**config.mk**
```make
export PLATFORM = asap7
export DESIGN_NAME = spi_reg_slave
export DESIGN_NICKNAME = d
export VERILOG_FILES = /design/src/rtl/spi_reg_slave.sv
export SDC_FILE = /design/constraint.sdc
export NUM_CORES = 1
export LEC_CHECK = 0
export ABC_AREA = 0
export BUFFER_PORTS_ARGS = -buffer_cell BUFx3_ASAP7_75t_R
export CAP_MARGIN = 20
export CORE_MARGIN = 1
export CORE_UTILIZATION = 59
export CORNER = TC
export DETAILED_ROUTE_END_ITERATION = 12
export HOLD_SLACK_MARGIN = 15.0
export PLACE_DENSITY = 0.82
export RECOVER_POWER = 50
export SYNTH_ARGS = -nofsm -noshare
export SYNTH_HDL_FRONTEND = slang
export SYNTH_SLANG_ARGS = --single-unit
```
**constraint.sdc**
```tcl
# times in ps, capacitances in fF
create_clock -name clk -period 306 [get_ports clk]
set_input_delay 30.6 -clock clk [delete_from_list [all_inputs] [get_ports clk]]
set_output_delay 30.6 -clock clk [all_outputs]
set_load 5 [all_outputs]
```
**src/rtl/spi_reg_slave.sv**
```systemverilog
// ---------------------------------------------------------------------------
// spi_reg_slave
//
// SPI mode-0 slave. It decodes serial frames into single-cycle accesses on a
// register bank. A frame is sent MSB first and holds 1 command bit
// (1 = write, 0 = read), then ADDR_W address bits, then DATA_W data bits.
//
// Ports:
//   clk        system clock
//   rst_n      asynchronous active-low reset
//   sclk       SPI serial clock, asynchronous to clk
//   ss_n       SPI slave select, active-low, asynchronous
//   mosi       SPI serial data in, sampled on sclk rise
//   miso       SPI serial data out, updated on sclk fall
//   reg_wr     bank write strobe, high for one clk cycle
//   reg_addr   bank address, held between frames
//   reg_wdata  bank write data
//   reg_rdata  bank read data, combinational from reg_addr
//   busy       high while a frame is in progress
//   frame_err  one-cycle pulse when a frame is aborted
//
// Build option:
//   SPI_REG_BURST_EN - when defined, data words continue after the first one
//                      and reg_addr auto-increments between words. When it is
//                      not defined, bits after the first data word are ignored.
// ---------------------------------------------------------------------------
module spi_reg_slave #(
   parameter int ADDR_W = 7,
   parameter int DATA_W = 8
) (
   input  logic              clk,
   input  logic              rst_n,
   input  logic              sclk,
   input  logic              ss_n,
   input  logic              mosi,
   output logic              miso,
   output logic              reg_wr,
   output logic [ADDR_W-1:0] reg_addr,
   output logic [DATA_W-1:0] reg_wdata,
   input  logic [DATA_W-1:0] reg_rdata,
   output logic              busy,
   output logic              frame_err
);

   localparam int MAX_W = (ADDR_W > DATA_W) ? ADDR_W : DATA_W;
   localparam int CNT_W = $clog2(MAX_W + 1);
   localparam logic [CNT_W-1:0] ADDR_LAST = CNT_W'(ADDR_W - 1);
   localparam logic [CNT_W-1:0] DATA_LAST = CNT_W'(DATA_W - 1);

   typedef enum logic [2:0] {
      ST_IDLE = 3'd0,
      ST_CMD  = 3'd1,
      ST_ADDR = 3'd2,
      ST_DATA = 3'd3,
      ST_DONE = 3'd4
   } state_e;

   // Synchronizer chains; stage 3 exists only for edge detection.
   logic sclk_s1_q, sclk_s2_q, sclk_s3_q;
   logic ss_s1_q, ss_s2_q, ss_s3_q;
   logic mosi_s1_q, mosi_s2_q;

   logic sclk_rise, sclk_fall, ss_fall, ss_rise;

   state_e            state_q, state_d;
   logic [CNT_W-1:0]  cnt_q, cnt_d;
   logic              cmd_q, cmd_d;
   logic [ADDR_W-1:0] addr_sh_q, addr_sh_d;
   logic [DATA_W-1:0] data_sh_q, data_sh_d;
   logic [DATA_W-1:0] tx_q, tx_d;
   logic              miso_q, miso_d;
   logic [ADDR_W-1:0] reg_addr_q, reg_addr_d;
   logic [DATA_W-1:0] reg_wdata_q, reg_wdata_d;
   logic              reg_wr_q, reg_wr_d;
   logic              frame_err_q, frame_err_d;
   logic              busy_q, busy_d;
   logic              ld_tx_q, ld_tx_d;   // load tx from reg_rdata next cycle
   logic              inc_q, inc_d;       // burst: bump reg_addr after a word
   logic              word_q, word_d;     // burst: at least one word finished
   logic              complete;           // final data bit arrives this cycle

   // Bring the asynchronous SPI pins into the clk domain.
   always_ff @(posedge clk or negedge rst_n) begin
      if (!rst_n) begin
         sclk_s1_q <= 1'b0;
         sclk_s2_q <= 1'b0;
         sclk_s3_q <= 1'b0;
         ss_s1_q   <= 1'b0;
         ss_s2_q   <= 1'b0;
         ss_s3_q   <= 1'b0;
         mosi_s1_q <= 1'b0;
         mosi_s2_q <= 1'b0;
      end else begin
         sclk_s1_q <= sclk;
         sclk_s2_q <= sclk_s1_q;
         sclk_s3_q <= sclk_s2_q;
         ss_s1_q   <= ss_n;
         ss_s2_q   <= ss_s1_q;
         ss_s3_q   <= ss_s2_q;
         mosi_s1_q <= mosi;
         mosi_s2_q <= mosi_s1_q;
      end
   end

   // The ss chain clears to 0. If ss_n is already low when reset is released,
   // no falling edge is seen, so the block waits for a fresh select.
   assign sclk_rise = sclk_s2_q & ~sclk_s3_q;
   assign sclk_fall = ~sclk_s2_q & sclk_s3_q;
   assign ss_fall   = ~ss_s2_q & ss_s3_q;
   assign ss_rise   = ss_s2_q & ~ss_s3_q;

   // Frame decoder: next-state and output logic.
   always_comb begin
      state_d     = state_q;
      cnt_d       = cnt_q;
      cmd_d       = cmd_q;
      addr_sh_d   = addr_sh_q;
      data_sh_d   = data_sh_q;
      tx_d        = tx_q;
      miso_d      = miso_q;
      reg_addr_d  = reg_addr_q;
      reg_wdata_d = reg_wdata_q;
      reg_wr_d    = 1'b0;
      frame_err_d = 1'b0;
      ld_tx_d     = 1'b0;
      inc_d       = 1'b0;
      word_d      = word_q;
      complete    = 1'b0;

      // Actions deferred by one cycle, so the write strobe still sees the old
      // address and the bank has settled before tx samples it.
      if (inc_q) begin
         reg_addr_d = reg_addr_q + ADDR_W'(1);
         ld_tx_d    = ~cmd_q;
      end else begin
         reg_addr_d = reg_addr_q;
      end
      if (ld_tx_q) begin
         tx_d = reg_rdata;
      end else begin
         tx_d = tx_q;
      end

      case (state_q)
         ST_IDLE: begin
            miso_d = 1'b0;
            if (ss_fall) begin
               state_d = ST_CMD;
               cnt_d   = '0;
               word_d  = 1'b0;
            end else begin
               state_d = ST_IDLE;
            end
         end
         ST_CMD: begin
            if (sclk_rise) begin
               cmd_d   = mosi_s2_q;
               cnt_d   = '0;
               state_d = ST_ADDR;
            end else begin
               state_d = ST_CMD;
            end
         end
         ST_ADDR: begin
            if (sclk_rise) begin
               addr_sh_d = {addr_sh_q[ADDR_W-2:0], mosi_s2_q};
               if (cnt_q == ADDR_LAST) begin
                  reg_addr_d = addr_sh_d;
                  ld_tx_d    = ~cmd_q;
                  cnt_d      = '0;
                  state_d    = ST_DATA;
               end else begin
                  cnt_d = cnt_q + CNT_W'(1);
               end
            end else begin
               state_d = ST_ADDR;
            end
         end
         ST_DATA: begin
            if (sclk_fall) begin
               if (!cmd_q) begin
                  miso_d = tx_q[DATA_W-1];
                  tx_d   = {tx_q[DATA_W-2:0], 1'b0};
               end else begin
                  miso_d = 1'b0;
               end
            end else begin
               miso_d = miso_q;
            end
            if (sclk_rise) begin
               data_sh_d = {data_sh_q[DATA_W-2:0], mosi_s2_q};
               if (cnt_q == DATA_LAST) begin
                  complete = 1'b1;
                  cnt_d    = '0;
                  if (cmd_q) begin
                     reg_wdata_d = data_sh_d;
                     reg_wr_d    = 1'b1;
                  end else begin
                     reg_wdata_d = reg_wdata_q;
                  end
`ifdef SPI_REG_BURST_EN
                  inc_d   = 1'b1;
                  word_d  = 1'b1;
                  state_d = ST_DATA;
`else
                  miso_d  = 1'b0;
                  state_d = ST_DONE;
`endif
               end else begin
                  cnt_d = cnt_q + CNT_W'(1);
               end
            end else begin
               state_d = ST_DATA;
            end
         end
         ST_DONE: begin
            miso_d = 1'b0;
            if (ss_s2_q) begin
               state_d = ST_IDLE;
            end else begin
               state_d = ST_DONE;
            end
         end
         default: begin
            miso_d  = 1'b0;
            state_d = ST_IDLE;
         end
      endcase

      // Deselect while a frame is open. A frame whose last bit lands in the
      // same cycle still counts as complete, and in burst mode a partial
      // trailing word after a finished one is dropped silently.
      if (ss_rise && (state_q == ST_CMD || state_q == ST_ADDR || state_q == ST_DATA)) begin
         state_d = ST_IDLE;
         miso_d  = 1'b0;
         if (!complete && !word_q) begin
            frame_err_d = 1'b1;
         end else begin
            frame_err_d = 1'b0;
         end
      end else begin
         frame_err_d = 1'b0;
      end

      busy_d = (state_d != ST_IDLE);
   end

   // State and output registers.
   always_ff @(posedge clk or negedge rst_n) begin
      if (!rst_n) begin
         state_q     <= ST_IDLE;
         cnt_q       <= '0;
         cmd_q       <= 1'b0;
         addr_sh_q   <= '0;
         data_sh_q   <= '0;
         tx_q        <= '0;
         miso_q      <= 1'b0;
         reg_addr_q  <= '0;
         reg_wdata_q <= '0;
         reg_wr_q    <= 1'b0;
         frame_err_q <= 1'b0;
         busy_q      <= 1'b0;
         ld_tx_q     <= 1'b0;
         inc_q       <= 1'b0;
         word_q      <= 1'b0;
      end else begin
         state_q     <= state_d;
         cnt_q       <= cnt_d;
         cmd_q       <= cmd_d;
         addr_sh_q   <= addr_sh_d;
         data_sh_q   <= data_sh_d;
         tx_q        <= tx_d;
         miso_q      <= miso_d;
         reg_addr_q  <= reg_addr_d;
         reg_wdata_q <= reg_wdata_d;
         reg_wr_q    <= reg_wr_d;
         frame_err_q <= frame_err_d;
         busy_q      <= busy_d;
         ld_tx_q     <= ld_tx_d;
         inc_q       <= inc_d;
         word_q      <= word_d;
      end
   end

   assign miso      = miso_q;
   assign reg_wr    = reg_wr_q;
   assign reg_addr  = reg_addr_q;
   assign reg_wdata = reg_wdata_q;
   assign busy      = busy_q;
   assign frame_err = frame_err_q;

endmodule

```
==> flow_results.xml, run 1 <==
<?xml version="1.0" encoding="UTF-8"?>
<metrics>
  <group name="synth">
    <metric name="synth_warnings" unit="">1</metric>
    <metric name="synth_sequential_area_ratio" unit="%">55.3</metric>
    <metric name="ys_ff_latch" unit="">57</metric>
    <metric name="synthesis.instances" unit="">248</metric>
    <metric name="ys_top_cells_by_area" unit="">DFFASRHQNx1_ASAP7_75t_R 55%, AOI21x1_ASAP7_75t_R 6.9%, NAND2x1_ASAP7_75t_R 6.3%</metric>
    <metric name="syn_area" unit="um2">39.0</metric>
    <metric name="synth.top_cell.area_share" unit="%">55.3</metric>
    <metric name="leading_area_contributor_after_synthesis" unit="">DFFASRHQNx1_ASAP7_75t_R</metric>
    <metric name="syn_area_per_cell" unit="um2">0.157</metric>
    <metric name="synth.lib_cells_used.distinct" unit="">30</metric>
  </group>
  <group name="global_routing">
    <metric name="grt_first_pass_wirelength" unit="um">1110</metric>
    <metric name="first_global_vias" unit="">2523</metric>
    <metric name="m4_usage" unit="%">2.47</metric>
    <metric name="maximum_number_of_pins_on_one_net_before_global_route_repair" unit="">33</metric>
    <metric name="global_route.peak_usage_layer" unit="">M2</metric>
    <metric name="grt_use_total" unit="%">8.65</metric>
    <metric name="grt_util_m3" unit="%">17.7</metric>
    <metric name="grt_use_m2" unit="%">18.2</metric>
    <metric name="overflow" unit="">0</metric>
  </group>
  <group name="sta">
    <metric name="final-max-slew-violation-count" unit="">0</metric>
    <metric name="finalCriticalPeriod" unit="ps">277</metric>
    <metric name="totalNegativeSetupSlack" unit="ps">0</metric>
    <metric name="setup_viol" unit="">0</metric>
    <metric name="max_freq" unit="MHz">3620</metric>
    <metric name="timing.final.crit_share" unit="%">90.4</metric>
    <metric name="rsz0062_at_grt" unit="">false</metric>
    <metric name="worst_clk_skew" unit="ps">5.35</metric>
    <metric name="post-route-worst-setup-slack" unit="ps">29.5</metric>
    <metric name="max-slew-margin-rel" unit="%">57.3</metric>
    <metric name="final_hold_viol_count" unit="">0</metric>
    <metric name="worst-slew-pin-transition" unit="ps">137</metric>
  </group>
  <group name="layout">
    <metric name="diodes" unit="">0</metric>
    <metric name="stdcell_area" unit="um2">48.3</metric>
    <metric name="final_standard_cell_count_with_taps_included_and_fillers_excluded" unit="">428</metric>
    <metric name="filler_cell_count" unit="">332</metric>
    <metric name="layout.nets" unit="">378</metric>
    <metric name="post-route-util" unit="%">76.1</metric>
    <metric name="drive_gt1_share" unit="%">31.9</metric>
    <metric name="area.growth.synth_to_final" unit="%">23.7</metric>
    <metric name="most-common-layout-cells" unit="">57 x DFFASRHQNx1_ASAP7_75t_R, 57 x TIEHIx1_ASAP7_75t_R, 41 x BUFx2_ASAP7_75t_R</metric>
  </group>
  <group name="detailed_routing">
    <metric name="overall_routed_net_length" unit="um">645</metric>
    <metric name="initialDrtViolationCount" unit="">98</metric>
    <metric name="vias_per_cell" unit="">6.09</metric>
    <metric name="first_pass_iters" unit="">2</metric>
    <metric name="routed_wire_length_per_instance" unit="um">1.51</metric>
    <metric name="route.vias.total" unit="">2606</metric>
    <metric name="detail-route-antenna-nets" unit="">0</metric>
    <metric name="drcViolationCount" unit="">0</metric>
  </group>
  <group name="setup_path">
    <metric name="timing.critical_path.required" unit="ps">349</metric>
    <metric name="timing_worst_setup_path_type" unit="">reg -&gt; reg</metric>
    <metric name="data_arrival_time_of_the_critical_path" unit="ps">319</metric>
    <metric name="worstSetupEndpointType" unit="">flip-flop</metric>
    <metric name="regToRegEndpoint" unit="">tx_q[5]</metric>
    <metric name="startpoint_type" unit="">flip-flop</metric>
    <metric name="crit-reg2reg-launch" unit="">state_q[1]</metric>
    <metric name="critical_path.max_fanout" unit="">15</metric>
    <metric name="reg2reg_depth" unit="">5</metric>
    <metric name="worst_path_max_delay_cell" unit="">DFFASRHQNx1_ASAP7_75t_R</metric>
    <metric name="worstPathBufferInverterCount" unit="">2</metric>
    <metric name="max_stage_delay" unit="ps">90</metric>
    <metric name="timing.critical_path.cells" unit="">INVx2, AND3x1, AND4x1, BUFx3, OA21x2</metric>
    <metric name="critPathTopFamily" unit="">flip-flops</metric>
    <metric name="worst-r2r-setup-slack" unit="ps">29</metric>
  </group>
  <group name="worst_hold_path">
    <metric name="timing.hold.worst_path_depth" unit="">5</metric>
    <metric name="hold_path.startpoint" unit="">reg_rdata[0]</metric>
    <metric name="hold_path_class" unit="">in -&gt; reg</metric>
    <metric name="worst_hold_path.endpoint" unit="">tx_q[0]</metric>
  </group>
  <group name="place">
    <metric name="gp_routability_congestion" unit="">0.510</metric>
    <metric name="pre_cts_slack" unit="ps">38.3</metric>
    <metric name="placedInstanceArea" unit="um2">45.0</metric>
    <metric name="place_hpwl" unit="um">443</metric>
    <metric name="numPlacedInstances" unit="">387</metric>
    <metric name="placement.io_buffers" unit="">31</metric>
  </group>
  <group name="clock_network">
    <metric name="numClockSinks" unit="">57</metric>
    <metric name="clk-insertion-delay-late" unit="ps">60</metric>
    <metric name="cts_setup_buffers" unit="">0</metric>
    <metric name="tritoncts" unit="">done</metric>
    <metric name="cts-root-buf" unit="">BUFx2_ASAP7_75t_R</metric>
    <metric name="numCtsBuffers" unit="">9</metric>
    <metric name="cts_max_level" unit="">3</metric>
    <metric name="cts_max_path_buffers" unit="">2</metric>
    <metric name="worst_setup_hold_path_clk_slew" unit="ps">30</metric>
  </group>
  <group name="power_and_ir_drop">
    <metric name="vdd.ir_drop.worst" unit="mV">3.45</metric>
    <metric name="power.density" unit="mW/mm2">13000</metric>
    <metric name="cellLeakagePower" unit="nW">35.1</metric>
  </group>
  <group name="die">
    <metric name="design.core.area" unit="um2">63.4</metric>
    <metric name="design.die.area" unit="um2">103</metric>
    <metric name="io-pin-count" unit="">32</metric>
    <metric name="fp.dieW" unit="um">10.1</metric>
    <metric name="std_cell_rows" unit="">29</metric>
    <metric name="die_height" unit="um">10.1</metric>
    <metric name="start_util" unit="%">61.6</metric>
  </group>
  <group name="status">
    <metric name="outcome" unit="">complete, no violations</metric>
  </group>
  <group name="run">
    <metric name="max_cap_violation_count" unit="">0</metric>
  </group>
</metrics>
-- worst register-to-register path: cells and delay by family (launching register included) --
| family | cells | stage delay [ps] |
|---|---|---|
| flops | 1 | 90 |
| simple gates | 2 | 68 |
| compound gates | 1 | 34 |
| buf+inv | 2 | 68 |
-- final cells by class --
class / count / area [um2] / share of cell area, %
Sequential cell: 57 / 21.6 / 44.7
Tap cell: 58 / 1.69 / 3.50
Inverter: 37 / 1.69 / 3.50
Clock inverter: 1 / 0.0729 / 0.151
Timing Repair Buffer: 62 / 4.99 / 10.3
Clock buffer: 15 / 1.53 / 3.17
Multi-Input combinational cell: 141 / 14.2 / 29.4
Tie cell: 57 / 2.49 / 5.16
-- through the flow --
stage               total power, W  hold slack [ps]
detailed placement        0.000468             34.7
global placement          0.000462             34.6
CTS                       0.000629             15.1
global route              0.000650             15.2
floorplan                 0.000442             9.44
finish                    0.000629             19.4
-- per-layer routing --
layer / wire [um] / vias to the layer above
M1: - / 988
M2: 231 / 1459
M3: 338 / 125
M4: 47 / 34
M5: 28 / 0
M6: 0 / 0
M7: 0 / -
-- cells by family (layout without fill, tap and decap cells) --
kind of cell	count (synthesis)	in the layout	share of synthesized area [%]
other	1	57	0.112
flip-flops	57	57	55.3
AO/OA/AOI/OAI	61	61	17.2
AND/OR/NAND/NOR	79	79	18.8
XOR/XNOR	1	1	0.411
buffers and inverters	49	115	8.14
-- worst max path at each step --
stage                     startpoint            to  slack, ps  cells after the start
final                     state_q[1]       tx_q[5]         29                      5
after global routing      state_q[1]       tx_q[1]         23                      6
after CTS                 state_q[1]       tx_q[5]         33                      5
after detailed placement  state_q[0]          busy         38                      5
after global placement    state_q[1]       tx_q[1]         39                      6
after floorplan           state_q[1]  reg_wdata[0]         41                      6
-- synthesized netlist by cell type --
master,count
NAND2x1_ASAP7_75t_R,28
OA21x2_ASAP7_75t_R,18
AND2x2_ASAP7_75t_R,14
NOR2x1_ASAP7_75t_R,3
AOI21x1_ASAP7_75t_R,23
XOR2x2_ASAP7_75t_R,1
AND3x1_ASAP7_75t_R,16
OAI21x1_ASAP7_75t_R,6
DFFASRHQNx1_ASAP7_75t_R,57
NAND2x2_ASAP7_75t_R,1
BUFx3_ASAP7_75t_R,3
OR2x2_ASAP7_75t_R,2
AO32x1_ASAP7_75t_R,3
AND5x2_ASAP7_75t_R,1
INVx1_ASAP7_75t_R,34
BUFx2_ASAP7_75t_R,5
BUFx6f_ASAP7_75t_R,2
AO21x1_ASAP7_75t_R,8
TIEHIx1_ASAP7_75t_R,1
OR4x1_ASAP7_75t_R,2
INVx5_ASAP7_75t_R,1
AND4x1_ASAP7_75t_R,5
INVx4_ASAP7_75t_R,1
INVx2_ASAP7_75t_R,1
AOI211x1_ASAP7_75t_R,1
OR3x1_ASAP7_75t_R,4
AND5x1_ASAP7_75t_R,2
OR3x2_ASAP7_75t_R,1
AO22x1_ASAP7_75t_R,2
BUFx12f_ASAP7_75t_R,2
-- power breakdown --
part / switching (W) / internal [W] / total [W]
clock: 0.0000784 / 0.0000830 / 0.000161
sequential: 0.0000599 / 0.000249 / 0.000309
combinational: 0.0000778 / 0.0000806 / 0.000158
-- sequential cells by signal (all words and copies together) (netlist names), 3 cells and up --
register   flops
reg_wdata      8
tx_q           8
data_sh_q      7
reg_addr       7
addr_sh_q      6
cnt_q          4
state_q        3
-- repair_timing --
action                    CTS  global route
hold buffers               22             3
gates resized for setup     0             0
hold endpoints to repair   68             3
Power figures use the tool's default switching activity.
==> run 2, diff against run 1 <==
Settings changed: ABC_AREA 0 to not set, CORE_UTILIZATION 59 to 55, GPL_ROUTABILITY_DRIVEN set to 0, PLACE_DENSITY 0.82 to 0.77.
==> run 2 against run 1 <==
Power is 1.2% lower. Fmax is 2.1% higher. Largest power group unchanged. Setup slack better by 5.6 ps. Sequential share of layout area is 0.054 points lower. Combinational power hardly changed.
==> flow_results.xml, run 2 (same netlist as run 1, synthesis figures left out) <==
<?xml version="1.0" encoding="UTF-8"?>
<metrics>
  <group name="status">
    <metric name="outcome" unit="">complete, no violations</metric>
  </group>
  <group name="sta">
    <metric name="timing.final.crit_share" unit="%">88.5</metric>
    <metric name="totalNegativeSetupSlack" unit="ps">0</metric>
    <metric name="finalCriticalPeriod" unit="ps">271</metric>
    <metric name="fin_hold_ws" unit="ps">20.5</metric>
    <metric name="setup_viol" unit="">0</metric>
    <metric name="final_hold_viol_count" unit="">0</metric>
    <metric name="max-slew-margin-rel" unit="%">54.7</metric>
    <metric name="rsz0062_at_grt" unit="">false</metric>
    <metric name="worst_clk_skew" unit="ps">5.39</metric>
    <metric name="max_freq" unit="MHz">3690</metric>
    <metric name="worst-slew-pin-transition" unit="ps">145</metric>
    <metric name="final-max-slew-violation-count" unit="">0</metric>
  </group>
  <group name="layout">
    <metric name="drive_gt1_share" unit="%">32.1</metric>
    <metric name="area.growth.synth_to_final" unit="%">23.8</metric>
    <metric name="layout.nets" unit="">379</metric>
    <metric name="most-common-layout-cells" unit="">57 x DFFASRHQNx1_ASAP7_75t_R, 57 x TIEHIx1_ASAP7_75t_R, 43 x BUFx2_ASAP7_75t_R</metric>
    <metric name="final_standard_cell_count_with_taps_included_and_fillers_excluded" unit="">431</metric>
    <metric name="diodes" unit="">0</metric>
    <metric name="filler_cell_count" unit="">365</metric>
    <metric name="stdcell_area" unit="um2">48.3</metric>
  </group>
  <group name="setup_path">
    <metric name="critical_path.max_fanout" unit="">17</metric>
    <metric name="crit-reg2reg-launch" unit="">state_q[0]</metric>
    <metric name="startpoint_type" unit="">flip-flop</metric>
    <metric name="setup.worst_path.start" unit="">state_q[0]</metric>
    <metric name="data_arrival_time_of_the_critical_path" unit="ps">313</metric>
    <metric name="timing_worst_setup_path_type" unit="">reg -&gt; reg</metric>
    <metric name="worstSetupEndpointType" unit="">flip-flop</metric>
    <metric name="timing.critical_path.required" unit="ps">348</metric>
  </group>
  <group name="detailed_routing">
    <metric name="overall_routed_net_length" unit="um">617</metric>
    <metric name="initialDrtViolationCount" unit="">53</metric>
    <metric name="detail-route-antenna-nets" unit="">0</metric>
    <metric name="drcViolationCount" unit="">0</metric>
    <metric name="first_pass_iters" unit="">3</metric>
    <metric name="route.vias.total" unit="">2539</metric>
    <metric name="vias_per_cell" unit="">5.89</metric>
    <metric name="routed_wire_length_per_instance" unit="um">1.43</metric>
  </group>
  <group name="global_routing">
    <metric name="maximum_number_of_pins_on_one_net_before_global_route_repair" unit="">33</metric>
    <metric name="first_global_vias" unit="">2407</metric>
    <metric name="grt_use_total" unit="%">7.30</metric>
    <metric name="grt_first_pass_wirelength" unit="um">1040</metric>
    <metric name="overflow" unit="">0</metric>
  </group>
  <group name="die">
    <metric name="design.die.area" unit="um2">109</metric>
    <metric name="io-pin-count" unit="">32</metric>
    <metric name="design.core.area" unit="um2">67.8</metric>
    <metric name="die_height" unit="um">10.4</metric>
    <metric name="start_util" unit="%">57.6</metric>
    <metric name="std_cell_rows" unit="">30</metric>
    <metric name="fp.dieW" unit="um">10.4</metric>
  </group>
  <group name="place">
    <metric name="numPlacedInstances" unit="">389</metric>
    <metric name="placedInstanceArea" unit="um2">45.0</metric>
    <metric name="place_hpwl" unit="um">443</metric>
    <metric name="placement.io_buffers" unit="">31</metric>
  </group>
  <group name="clock_network">
    <metric name="worst_setup_hold_path_clk_slew" unit="ps">29</metric>
    <metric name="clk-insertion-delay-late" unit="ps">60</metric>
    <metric name="cts_max_level" unit="">3</metric>
    <metric name="numClockSinks" unit="">57</metric>
    <metric name="cts-root-buf" unit="">BUFx2_ASAP7_75t_R</metric>
    <metric name="numCtsBuffers" unit="">9</metric>
    <metric name="tritoncts" unit="">done</metric>
    <metric name="cts_max_path_buffers" unit="">2</metric>
  </group>
  <group name="power_and_ir_drop">
    <metric name="total_power" unit="W">0.000621</metric>
    <metric name="power.density" unit="mW/mm2">12900</metric>
    <metric name="cellLeakagePower" unit="nW">35.1</metric>
    <metric name="vdd.ir_drop.worst" unit="mV">3.83</metric>
  </group>
  <group name="worst_hold_path">
    <metric name="hold_path_class" unit="">in -&gt; reg</metric>
    <metric name="hold_path.startpoint" unit="">reg_rdata[0]</metric>
  </group>
  <group name="run">
    <metric name="max_cap_violation_count" unit="">0</metric>
  </group>
</metrics>
## run 2: critical path, stage by stage (launching register included)
cell and delay, ps:
DFFASRHQNx1_ASAP7_75t_R 99, INVx5_ASAP7_75t_R 20, AND5x2_ASAP7_75t_R 39, AND3x1_ASAP7_75t_R 25, BUFx3_ASAP7_75t_R 35, OA21x2_ASAP7_75t_R 31
## run 2: path summary, 6_finish.rpt
kind | to | slack (ps) | cells after the start
min in group asynchronous | reg_addr[6] | 36 | 4
setup reg to reg | reg_wdata[5] | 35 | 5
setup / recovery | reg_wdata[5] | 35 | 5
hold / removal | tx_q[0] | 21 | 5
max in group asynchronous | ss_s3_q | 153 | 5
hold reg to reg | ss_s2_q | 48 | 1
## run 2: timing repair
action,in CTS,in global routing
hold buffers,22,4
endpoints found under the hold margin,68,4
setup buffers,0,0
resized for setup,0,0
## run 2: report_power, final
| part | total [W] | switching [W] | internal (W) | leakage, nW |
|---|---|---|---|---|
| clock | 0.000154 | 0.0000763 | 0.0000780 | 1.75 |
| sequential | 0.000309 | 0.0000598 | 0.000249 | 9.22 |
| combinational | 0.000158 | 0.0000768 | 0.0000811 | 24.1 |
| total | 0.000621 | 0.000213 | 0.000408 | 35.1 |
## run 2: metal layers
layer	global-route usage [%]	vias up	part of all wire (%)	routed length, um
M6	0	0	0	0
M2	15.5	1406	38	233
M4	3.03	28	7.0	43
M5	2.42	0	3.1	19
M7	0	-	0	0
M1	-	990	-	-
M3	14.9	115	52	321
## run 2: per-stage QoR
step           setup WS [ps]  utilization (%)
3_5_place_dp            42.7             66.4
3_3_place_gp            45.2             66.4
2_1_floorplan           40.8                -
6_report                35.1             71.3
5_1_grt                 29.2             71.3
4_1_cts                 36.4             71.1
## run 2: cell type report
cell class	count	area [um2]	area share, %
inverter	37	1.69	3.50
tie	57	2.49	5.16
clock buffer	15	1.46	3.02
timing repair buffer	63	5.06	10.5
tap	60	1.75	3.62
sequential	57	21.6	44.7
clock inverter	1	0.0729	0.151
multi-input combinational	141	14.2	29.4
==> run 3, diff against run 2 <==
Settings changed: PLACE_DENSITY 0.77 to 0.81.
==> run 3 against run 2 <==
Power decreased by 2.7%. Via count decreased by 1.1%. Final area decreased by 0.24%. Fmax decreased by 1.8%. Sequential share of layout area increased by 0.11 points. First-iteration DRC count increased by 28%. Critical path depth unchanged. Sequential power decreased by 2%. Sequential cell count unchanged. Die area unchanged. Routed wire length decreased by 2.6%. Largest cell class unchanged. Highest routed layer unchanged.
==> flow_results.xml, run 3 (same netlist as run 1, synthesis figures left out) <==
<?xml version="1.0" encoding="UTF-8"?>
<metrics>
  <group name="clock_network">
    <metric name="tritoncts" unit="">done</metric>
    <metric name="cts_max_level" unit="">3</metric>
    <metric name="cts_max_path_buffers" unit="">2</metric>
    <metric name="cts-root-buf" unit="">BUFx2_ASAP7_75t_R</metric>
    <metric name="clk-insertion-delay-late" unit="ps">62</metric>
    <metric name="cts_setup_buffers" unit="">0</metric>
    <metric name="worst_setup_hold_path_clk_slew" unit="ps">32</metric>
    <metric name="numCtsBuffers" unit="">9</metric>
    <metric name="numClockSinks" unit="">57</metric>
  </group>
  <group name="power_and_ir_drop">
    <metric name="power.density" unit="mW/mm2">12500</metric>
    <metric name="cellLeakagePower" unit="nW">34.9</metric>
    <metric name="vdd.ir_drop.worst" unit="mV">2.85</metric>
    <metric name="total_power" unit="W">0.000604</metric>
  </group>
  <group name="layout">
    <metric name="stdcell_area" unit="um2">48.2</metric>
    <metric name="most-common-layout-cells" unit="">57 x DFFASRHQNx1_ASAP7_75t_R, 57 x TIEHIx1_ASAP7_75t_R, 42 x BUFx2_ASAP7_75t_R</metric>
    <metric name="diodes" unit="">0</metric>
    <metric name="layout.nets" unit="">380</metric>
    <metric name="final_standard_cell_count_with_taps_included_and_fillers_excluded" unit="">432</metric>
    <metric name="area.growth.synth_to_final" unit="%">23.5</metric>
    <metric name="drive_gt1_share" unit="%">32.3</metric>
  </group>
  <group name="place">
    <metric name="pre_cts_slack" unit="ps">37.5</metric>
    <metric name="placedInstanceArea" unit="um2">45.1</metric>
    <metric name="numPlacedInstances" unit="">390</metric>
    <metric name="placement.io_buffers" unit="">31</metric>
    <metric name="place_hpwl" unit="um">430</metric>
  </group>
  <group name="setup_path">
    <metric name="critPathTopFamily" unit="">simple AND/OR/NAND/NOR gates</metric>
    <metric name="max_stage_delay" unit="ps">69</metric>
    <metric name="data_arrival_time_of_the_critical_path" unit="ps">321</metric>
    <metric name="worstPathBufferInverterCount" unit="">2</metric>
    <metric name="timing.critical_path.cells" unit="">INVx1, AND5x2, AND3x1, BUFx3, OA21x2</metric>
    <metric name="critical_path.max_fanout" unit="">17</metric>
    <metric name="timing_worst_setup_path_type" unit="">reg -&gt; reg</metric>
    <metric name="worstSetupEndpointType" unit="">flip-flop</metric>
    <metric name="worst_path_max_delay_cell" unit="">DFFASRHQNx1_ASAP7_75t_R</metric>
    <metric name="timing.critical_path.required" unit="ps">351</metric>
    <metric name="startpoint_type" unit="">flip-flop</metric>
  </group>
  <group name="detailed_routing">
    <metric name="vias_per_cell" unit="">5.81</metric>
    <metric name="first_pass_iters" unit="">3</metric>
    <metric name="wirelength_m2" unit="um">215</metric>
    <metric name="drcViolationCount" unit="">0</metric>
    <metric name="route.vias.total" unit="">2512</metric>
    <metric name="m4WireLength" unit="um">52</metric>
    <metric name="detail-route-antenna-nets" unit="">0</metric>
    <metric name="initialDrtViolationCount" unit="">68</metric>
    <metric name="wl_m3" unit="um">310</metric>
    <metric name="routed_wire_length_per_instance" unit="um">1.39</metric>
    <metric name="overall_routed_net_length" unit="um">601</metric>
  </group>
  <group name="die">
    <metric name="fp.dieW" unit="um">10.4</metric>
    <metric name="std_cell_rows" unit="">30</metric>
    <metric name="design.die.area" unit="um2">109</metric>
    <metric name="design.core.area" unit="um2">67.8</metric>
    <metric name="io-pin-count" unit="">32</metric>
    <metric name="start_util" unit="%">57.6</metric>
    <metric name="die_height" unit="um">10.4</metric>
  </group>
  <group name="sta">
    <metric name="finalCriticalPeriod" unit="ps">276</metric>
    <metric name="totalNegativeSetupSlack" unit="ps">0</metric>
    <metric name="post-route-worst-setup-slack" unit="ps">30.0</metric>
    <metric name="final-max-slew-violation-count" unit="">0</metric>
    <metric name="worst-slew-pin-transition" unit="ps">252</metric>
    <metric name="final_hold_viol_count" unit="">0</metric>
    <metric name="worst_clk_skew" unit="ps">5.70</metric>
    <metric name="rsz0062_at_grt" unit="">false</metric>
    <metric name="max-slew-margin-rel" unit="%">21.4</metric>
    <metric name="max_freq" unit="MHz">3620</metric>
    <metric name="timing.final.crit_share" unit="%">90.2</metric>
    <metric name="setup_viol" unit="">0</metric>
  </group>
  <group name="global_routing">
    <metric name="maximum_number_of_pins_on_one_net_before_global_route_repair" unit="">58</metric>
    <metric name="grt_first_pass_wirelength" unit="um">1040</metric>
    <metric name="grt_use_total" unit="%">7.31</metric>
    <metric name="first_global_vias" unit="">2449</metric>
    <metric name="overflow" unit="">0</metric>
  </group>
  <group name="worst_hold_path">
    <metric name="hold_path_class" unit="">in -&gt; reg</metric>
  </group>
  <group name="status">
    <metric name="outcome" unit="">complete, no violations</metric>
  </group>
  <group name="run">
    <metric name="max_cap_violation_count" unit="">0</metric>
  </group>
</metrics>
[run 3: changes by cell type in the layout (fill, tap and decap cells not counted)]
cell | previous run | this run
BUFx8_ASAP7_75t_R | 1 | 0
BUFx3_ASAP7_75t_R | 32 | 33
INVx3_ASAP7_75t_R | 1 | 2
BUFx2_ASAP7_75t_R | 43 | 42
BUFx10_ASAP7_75t_R | 2 | 1
INVx4_ASAP7_75t_R | 0 | 2
[run 3: worst paths after layout]
kind,from,to,slack (ps),depth (start not counted)
setup / recovery,sclk_s2_q,reg_wdata[3],30,5
hold / removal,reg_rdata[4],tx_q[4],19,5
setup reg to reg,sclk_s2_q,reg_wdata[3],30,5
hold reg to reg,mosi_s1_q,mosi_s2_q,40,1
max in group asynchronous,rst_n,busy,204,3
min in group asynchronous,rst_n,reg_addr[2],38,3
[run 3: power by group]
part | switching, W | leakage, nW | internal (W)
logic | 0.0000797 | 24.3 | 0.0000817
clock network | 0.0000840 | 1.42 | 0.0000549
registers | 0.0000549 | 9.22 | 0.000249
total | 0.000219 | 34.9 | 0.000386
[run 3: per-stage QoR]
step / hold slack, ps / util [%]
after floorplan: 9.44 / -
after global placement: 34.7 / 66.6
after detailed placement: 34.7 / 66.6
after CTS: 15.7 / 71.1
after global routing: 15.0 / 71.1
final: 18.8 / 71.1
[run 3: routing by layer]
| metal | vias up | part of all wire [%] | global-route usage [%] |
|---|---|---|---|
| M7 | - | 0 | 0 |
| M6 | 0 | 0 | 0 |
| M5 | 0 | 3.8 | 3.11 |
| M4 | 31 | 8.7 | 2.85 |
| M3 | 120 | 52 | 14.8 |
| M2 | 1369 | 36 | 15.1 |
| M1 | 992 | - | - |
[run 3: final cells by class]
class	instances	area [um2]
well taps	60	1.75
clock buffers	12	1.01
fillers	335	19.6
clock inverters	4	0.321
flip-flops and latches	57	21.6
inverters	37	1.69
multi-input cells	141	14.2
tie cells	57	2.49
repair buffers	64	5.15
[run 3: tightest hold or removal path: stages]
cell and delay, ps:
BUFx2_ASAP7_75t_R 15, BUFx3_ASAP7_75t_R 16, NAND2x1_ASAP7_75t_R 9, OAI21x1_ASAP7_75t_R 7, OA21x2_ASAP7_75t_R 23
[run 3: what timing repair did]
item,4_1_cts,5_1_grt
endpoints found under the hold margin,68,2
hold buffers,24,2
resized for setup,0,0
setup endpoints to repair,0,0
